--- src/rtl/hazard_pkg.sv ---
// hazard_pkg: shared types and helpers for the pipeline hazard controller.
//   FWD_*        operand-source encodings driven on fwd_a / fwd_b
//   stage_rec_t  destination shadow kept per stage {valid, wr, ld, dst}
//   src_rec_t    source fields of the instruction held in EX (forwarding only)
//   writes_reg   true when a record will write a given non-zero register
//   reads_rec    true when an instruction's used sources hit a record's destination
package hazard_pkg;

    localparam int REG_W = 5;

    localparam logic [1:0] FWD_RF  = 2'b00;
    localparam logic [1:0] FWD_WB  = 2'b01;
    localparam logic [1:0] FWD_MEM = 2'b10;

    typedef struct packed {
        logic             valid;
        logic             wr;
        logic             ld;
        logic [REG_W-1:0] dst;
    } stage_rec_t;

    typedef struct packed {
        logic             use_rs;
        logic             use_rt;
        logic [REG_W-1:0] rs;
        logic [REG_W-1:0] rt;
    } src_rec_t;

    localparam stage_rec_t BUBBLE     = '0;
    localparam src_rec_t   SRC_BUBBLE = '0;

    // $0 is hard-wired to zero, so a write to it never creates a dependency.
    function automatic logic writes_reg(input stage_rec_t rec, input logic [REG_W-1:0] r);
        return rec.valid && rec.wr && (rec.dst == r) && (r != '0);
    endfunction

    function automatic logic reads_rec(input stage_rec_t       rec,
                                       input logic             use_rs,
                                       input logic [REG_W-1:0] rs,
                                       input logic             use_rt,
                                       input logic [REG_W-1:0] rt);
        return (use_rs && writes_reg(rec, rs)) || (use_rt && writes_reg(rec, rt));
    endfunction

endpackage

--- src/rtl/hazard_fwd_sel.sv ---
// hazard_fwd_sel: operand source select for one EX operand.
//   mem_rec / wb_rec  destination shadows of the MEM and WB stages
//   use_src / src     whether the EX instruction reads this operand, and its register
//   sel               FWD_MEM if MEM writes src, else FWD_WB if WB does, else FWD_RF
// MEM holds the younger result, so it wins over WB.
import hazard_pkg::*;

module hazard_fwd_sel (
    input  stage_rec_t       mem_rec,
    input  stage_rec_t       wb_rec,
    input  logic             use_src,
    input  logic [REG_W-1:0] src,
    output logic [1:0]       sel
);

    // The load flag does not matter once a result exists in MEM or WB.
    logic unused_ld;
    assign unused_ld = mem_rec.ld ^ wb_rec.ld;

    always_comb begin
        sel = FWD_RF;
        if (use_src) begin
            if (writes_reg(mem_rec, src)) begin
                sel = FWD_MEM;
            end else if (writes_reg(wb_rec, src)) begin
                sel = FWD_WB;
            end
        end
    end

endmodule

--- src/rtl/hazard_ctrl.sv ---
// hazard_ctrl: stall / flush / forwarding scheduler for the 5-stage MIPS pipeline.
// Sits beside ID and keeps its own shadow of the EX, MEM (and WB) destinations.
// Ports:
//   clk, rst_n                      clock, asynchronous active-low reset
//   id_valid                        IF/ID holds a real instruction
//   id_rs, id_rt, id_use_rs/rt      ID sources and whether they are read
//   id_reg_write, id_mem_to_reg     control bits of the ID instruction
//   id_wr_reg                       ID destination after the RegDst mux
//   ex_branch_taken                 branch in EX resolved taken this cycle
//   stall                           hold PC and IF/ID, bubble into ID/EX
//   flush_ifid, flush_idex          zero those pipeline registers next edge
//   fwd_a, fwd_b                    EX operand sources (FWD_RF / FWD_WB / FWD_MEM)
//   stall_cnt                       saturating count of stall cycles since reset
// Build option HAZARD_FORWARDING_EN:
//   defined   - MEM/WB forwarding; only a load feeding the next instruction stalls.
//   undefined - no forwarding (fwd = 00); any EX or MEM producer of an ID source stalls.
// stall, flushes and fwd are combinational in the same cycle.
import hazard_pkg::*;

module hazard_ctrl #(
    parameter int REG_AW = 5,
    parameter int CNT_W  = 16
) (
    input  logic              clk,
    input  logic              rst_n,
    input  logic              id_valid,
    input  logic [REG_AW-1:0] id_rs,
    input  logic [REG_AW-1:0] id_rt,
    input  logic              id_use_rs,
    input  logic              id_use_rt,
    input  logic              id_reg_write,
    input  logic              id_mem_to_reg,
    input  logic [REG_AW-1:0] id_wr_reg,
    input  logic              ex_branch_taken,
    output logic              stall,
    output logic              flush_ifid,
    output logic              flush_idex,
    output logic [1:0]        fwd_a,
    output logic [1:0]        fwd_b,
    output logic [CNT_W-1:0]  stall_cnt
);

    stage_rec_t id_rec;
    stage_rec_t ex_rec;
    stage_rec_t mem_rec;
    logic       hazard;
    logic       ex_load_bubble;

    assign id_rec = '{valid: id_valid, wr: id_reg_write, ld: id_mem_to_reg, dst: id_wr_reg};

    // A branch in EX puts the ID instruction on the wrong path, so the flush
    // overrides any stall. Flushes are held low while reset is asserted.
    assign flush_ifid = ex_branch_taken && rst_n;
    assign flush_idex = ex_branch_taken && rst_n;
    assign stall      = hazard && !ex_branch_taken;

    assign ex_load_bubble = stall || flush_idex || !id_valid;

`ifdef HAZARD_FORWARDING_EN
    stage_rec_t wb_rec;
    src_rec_t   ex_src;

    // With forwarding only a load still in EX is too late for the ID reader.
    assign hazard = id_valid && ex_rec.ld &&
                    reads_rec(ex_rec, id_use_rs, id_rs, id_use_rt, id_rt);

    hazard_fwd_sel u_fwd_a (
        .mem_rec (mem_rec),
        .wb_rec  (wb_rec),
        .use_src (ex_src.use_rs),
        .src     (ex_src.rs),
        .sel     (fwd_a)
    );

    hazard_fwd_sel u_fwd_b (
        .mem_rec (mem_rec),
        .wb_rec  (wb_rec),
        .use_src (ex_src.use_rt),
        .src     (ex_src.rt),
        .sel     (fwd_b)
    );

    always_ff @(posedge clk or negedge rst_n) begin
        if (!rst_n) begin
            wb_rec <= BUBBLE;
            ex_src <= SRC_BUBBLE;
        end else begin
            wb_rec <= mem_rec;
            if (ex_load_bubble) begin
                ex_src <= SRC_BUBBLE;
            end else begin
                ex_src <= '{use_rs: id_use_rs, use_rt: id_use_rt, rs: id_rs, rt: id_rt};
            end
        end
    end
`else
    // Without forwarding the reader waits until the producer reaches WB; the
    // register file writes before it reads, so WB needs no shadow here.
    assign hazard = id_valid &&
                    (reads_rec(ex_rec,  id_use_rs, id_rs, id_use_rt, id_rt) ||
                     reads_rec(mem_rec, id_use_rs, id_rs, id_use_rt, id_rt));
    assign fwd_a  = FWD_RF;
    assign fwd_b  = FWD_RF;

    logic unused_ld;
    assign unused_ld = mem_rec.ld;
`endif

    always_ff @(posedge clk or negedge rst_n) begin
        if (!rst_n) begin
            ex_rec    <= BUBBLE;
            mem_rec   <= BUBBLE;
            stall_cnt <= '0;
        end else begin
            mem_rec <= ex_rec;
            if (ex_load_bubble) begin
                ex_rec <= BUBBLE;
            end else begin
                ex_rec <= id_rec;
            end
            if (stall && (stall_cnt != '1)) begin
                stall_cnt <= stall_cnt + 1'b1;
            end
        end
    end

endmodule

--- config.mk ---
export PLATFORM = ihp-sg13g2
export DESIGN_NAME = hazard_ctrl
export DESIGN_NICKNAME = d
export VERILOG_FILES = /design/src/rtl/hazard_pkg.sv /design/src/rtl/hazard_fwd_sel.sv /design/src/rtl/hazard_ctrl.sv
export SDC_FILE = /design/constraint.sdc
export NUM_CORES = 1
export LEC_CHECK = 0
export ABC_AREA = 1
export ABC_CLOCK_PERIOD_IN_PS = 2200
export BUFFER_PORTS_ARGS = -buffer_cell sg13g2_buf_2
export CORE_MARGIN = 24
export CORE_UTILIZATION = 54
export DETAILED_ROUTE_END_ITERATION = 10
export MAX_ROUTING_LAYER = Metal4
export PLACE_DENSITY = 0.82
export SLEW_MARGIN = 10
export SYNTH_ARGS = -nofsm -noshare
export SYNTH_HDL_FRONTEND = slang
export SYNTH_SLANG_ARGS = --single-unit
export TNS_END_PERCENT = 20
--- constraint.sdc ---
create_clock -name clk -period 2.2 [get_ports clk]
set_input_delay 0.22 -clock clk [delete_from_list [all_inputs] [get_ports clk]]
set_output_delay 0.22 -clock clk [all_outputs]
set_load 0.1 [all_outputs]
## Word-level counts from Yosys, hierarchy flattened

Cells that the tools add are included.

- Add/subtract/negate cells: 1
- Multipliers: 0
- Divide/modulo/power cells: 0
- Order comparisons: 0
- Equal/unequal tests: 5
- Shift-type cells: 0
- Multiplexer cells: 1
- Bitwise operators: 0
- Reductions and logical operators: 27

Operators with widths:

| operator | count |
|---|---|
| $eq A5 B5 Y1 | 4 |
| $logic_and A1 B1 Y1 | 18 |
| $add A16 B1 Y16 const B | 1 |
| $ne A16 B16 Y1 const B | 1 |
| $reduce_bool A5 Y1 | 2 |
| $mux W8 | 1 |
| $logic_or A1 B1 Y1 | 5 |
| $logic_not A1 Y1 | 2 |

- Register bits: 30
- Latch bits: 0
- Bits in writable memories: 0
- Memory bits (read-only): 0
- Bits of input ports: 23
- Output and inout bits: 23
- Logic and storage cells: 41
- Memories: 0

## Longest topological paths before layout

- Depth in word-level cells: 11
- Depth in mapped cells: 12
- Depth with buffers taken out: 11

## Worst setup path before layout

OpenSTA, ideal clock, no wires.

- Path type: register to register
- Start: reg stall_cnt[0]
- End: reg stall_cnt[4]
- Library setup time: 0.122 ns
- Data arrival time: 1.981 ns
- Data required time: 2.078 ns
- Path slack: 0.097 ns
- Stages on the path, launching flop included: 12
- Buffers on the path: 1
- Clock period less this slack: 2.103 ns
- Cell sequence: dfrbpq_1 nand2_2 nor3_2 nand4_1 nor3_2 nand3_1 nor3_2 nand3_1 nand2_2 buf_8 nand2_2 nand2_1

- Word-level cells in the longest chain between the ends: 2
- Elaborated cells between the ends (all ways): 3
- Those cells by class: 1 x add/sub; 1 x eq/ne; 1 x reduce/logical

RTL lines:

| item | line | text |
|---|---|---|
| from (decl) | hazard_ctrl.sv:40 | `output logic [CNT_W-1:0] stall_cnt` |
| from (signal assigned) | hazard_ctrl.sv:122 | `stall_cnt <= stall_cnt + 1'b1;` |
| branches (longest 2 deep; another with $add A16 B1 Y16) | - |  |

Several ways; the timed one is not identified.
A chain may end at the register's enable or synchronous reset.

## Worst setup path in the final report

Ends and elaborated chain as after synthesis.

==> results.toml <==
[finish]
multi_input_area_um2 = 1360
diodes = 0
drive_gt1_share_pct = 25.3
area_growth_pct = 17.6
n_fill_cell = 278
seqCellArea_um2 = 1470
layout.nets = 280

[sta]
finalCriticalPeriod_ns = 1.88
max_freq_ghz = 0.533
tightest_slew_ns = 0.351
fin_tns_setup_ns = 0
relSlewSlack_pct = 86.0
hold_violations = 0
maxSlewViolCount = 0
skew_ns = 0.00381
drv_fanout = 0
setup_viol = 0
rsz0062_at_grt = "no"
fin_crit_sh_pct = 85.3

[detailed_routing]
drtPass1Iterations = 4
initialDrtViolationCount = 43
vias_per_cell = 5.19
routed-via-count = 1335
routedWlPerCell_um = 21.3
drtAntennaViolNets = 0
drc_errors = 0
drt-total-wl_mm = 5.47

[min_path]
hold_path.startpoint = "id_reg_write"
min_path_type = "input pin to register"

[floorplanning]
die_area_um2 = 15100
tap_cells = 0
pin_count = 46
die_y_um = 123
die_w_um = 123
core_um2 = 5380
initial_core_util_pct = 56.3
num_rows = 19

[clocking]
clk_latency_ns = 0.21
cts_resized = 0
cts_num_sinks = 30
clk_path_buf_depth = 2
cts-htree-levels = 3
cts_made_buffers = 9
clk_pin_slew_ns = 0.04
root_buffer = "buf_4"
postCtsHoldBufs = 0
cts_tree = "built"

[global_route]
grt_pass1_vias = 1371
grt_start_max_net_pins = 9
antenna_found_initial = 0
grt_pass1_wl_mm = 8.70
grt_overflow_total = 0
grt_usage_pct = 7.10

[yosys]
synth.most_common_cell = "nand2_1"
ys_warn_count = 1
syn_area_um2 = 3030
synthTopCellsByCount = "nand2_1 (33), dfrbpq_1 (30), nand3_1 (23)"
syn-mean-instance-area_um2 = 15.1
synthTopCellsByArea = "dfrbpq_1 (49%), nand2_1 (7.9%), xor2_1 (7.2%)"
synth_cell_type_count = 20
synth_top_cell_by_area = "dfrbpq_1"
synth_cells = 200
synthFlopType = "dfrbpq_1"
ys_seq_elements = 30
yosysSeqAreaShare_pct = 48.5
synth_top_cell_area_share_pct = 48.5

[setup_path]
cp_cell_sequence = "nand2_2 > nor3_2 > nand4_1 > nor3_2 > nand3_1 > nor3_2 > nand3_1 > buf_1 > buf_1 > nand3_1 > nand2_1"
cp.arrival_ns = 1.97
crit_fanout = 8
crit_path_max_incr_delay_ns = 0.25
crit_path_top_delay_cell = "dfrbpq_1"
endpoint_kind = "register"
cp-start-kind = "register"
crit_required_ns = 2.30
reg2reg_from = "stall_cnt[0]$_DFFE_PN0P_"
critical_path.top_delay_family = "simple AND/OR/NAND/NOR gates"
r2r_slack_ns = 0.32
critPathLaunch = "stall_cnt[0]$_DFFE_PN0P_"
critPathBufInv = 2
timing_worst_setup_path_type = "register to register"

[power]
power_density_nw_per_um2 = 317
p_leak_nw = 131
max-vdd-ir-drop_uv = 1240
finalPower_w = 0.00113

[flow_run]
maxCapViolations = 0

[status]
status = "completed"

[place]
gp_congestion = 0.619
numPortBuffers = 40
hpwl_mm = 4.33
## kinds of logic after synthesis
| family | Yosys count | synth area share, % |
|---|---|---|
| simple gates | 109 | 31.8 |
| flops | 30 | 48.5 |
| buf+inv | 29 | 6.35 |
| xor+xnor | 21 | 10.1 |
| compound gates | 10 | 3.00 |
| other cells | 1 | 0.240 |
## area by class of cell
cell class,count,share of cell area (%)
clock buffer,9,3.67
timing repair buffer,52,12.7
clock inverter,2,0.306
tie,4,0.815
inverter,20,3.06
multi-input combinational,140,38.2
sequential,30,41.3
## power by group
| part | internal, W | switching, W |
|---|---|---|
| Sequential | 0.000748 | 0.00000808 |
| Combinational | 0.0000325 | 0.0000572 |
| Clock | 0.000152 | 0.000130 |
| Total | 0.000932 | 0.000195 |
## through the flow
stage / instances / setup slack (ns) / hold WS, ns / area [µm²] / util (%)
floorplan: 203 / 0.0974 / 0.193 / 3050 / -
global placement: 245 / 0.318 / 0.194 / 3410 / 63.4
detailed placement: 245 / 0.259 / 0.200 / 3410 / 63.4
CTS: 256 / 0.246 / 0.143 / 3550 / 66.1
global route: 257 / 0.0351 / 0.135 / 3560 / 66.2
finish: 257 / 0.323 / 0.151 / 3560 / 66.2
## metal layers
metal,part of all wire (%),global-route usage (%),up-vias,routed length [µm]
Metal1,-,-,761,-
Metal2,59,14.2,562,3210
Metal3,40,7.12,12,2190
Metal4,1.2,0,0,65
Metal5,0,-,-,0
## cell usage in the layout (no fill, tap or decap), drive strengths merged
master,Yosys,routed
nor2,10,10
nor2b,11,11
xor2,15,15
xnor2,6,6
buf,9,61
nand3,23,23
o21ai,4,4
dfrbpq,30,30
nand4,1,1
tielo,1,4
nand2b,7,7
nor3,10,10
nand2,45,45
a21oi,6,6
nand3b,2,2
inv,20,22
## what timing repair did
action	4_1_cts	5_1_grt
setup endpoints to repair	0	9
endpoints found under the hold margin	0	0
setup buffers	0	1
## sequential cells by signal, indices dropped and copies added (netlist names)
name / count
ex_rec: 7
mem_rec: 7
stall_cnt: 16
## worst paths after layout
| check | end | cells after the start |
|---|---|---|
| max | stall_cnt[4]$_DFFE_PN0P_ | 11 |
| max in group asynchronous | stall_cnt[15]$_DFFE_PN0P_ | 4 |
| min reg2reg | mem_rec[6]$_DFF_PN0_ | 0 |
| min in group asynchronous | ex_rec[3]$_DFF_PN0_ | 1 |
| max reg2reg | stall_cnt[4]$_DFFE_PN0P_ | 11 |
| min | ex_rec[6]$_DFF_PN0_ | 2 |
Power figures use the tool's default switching activity.
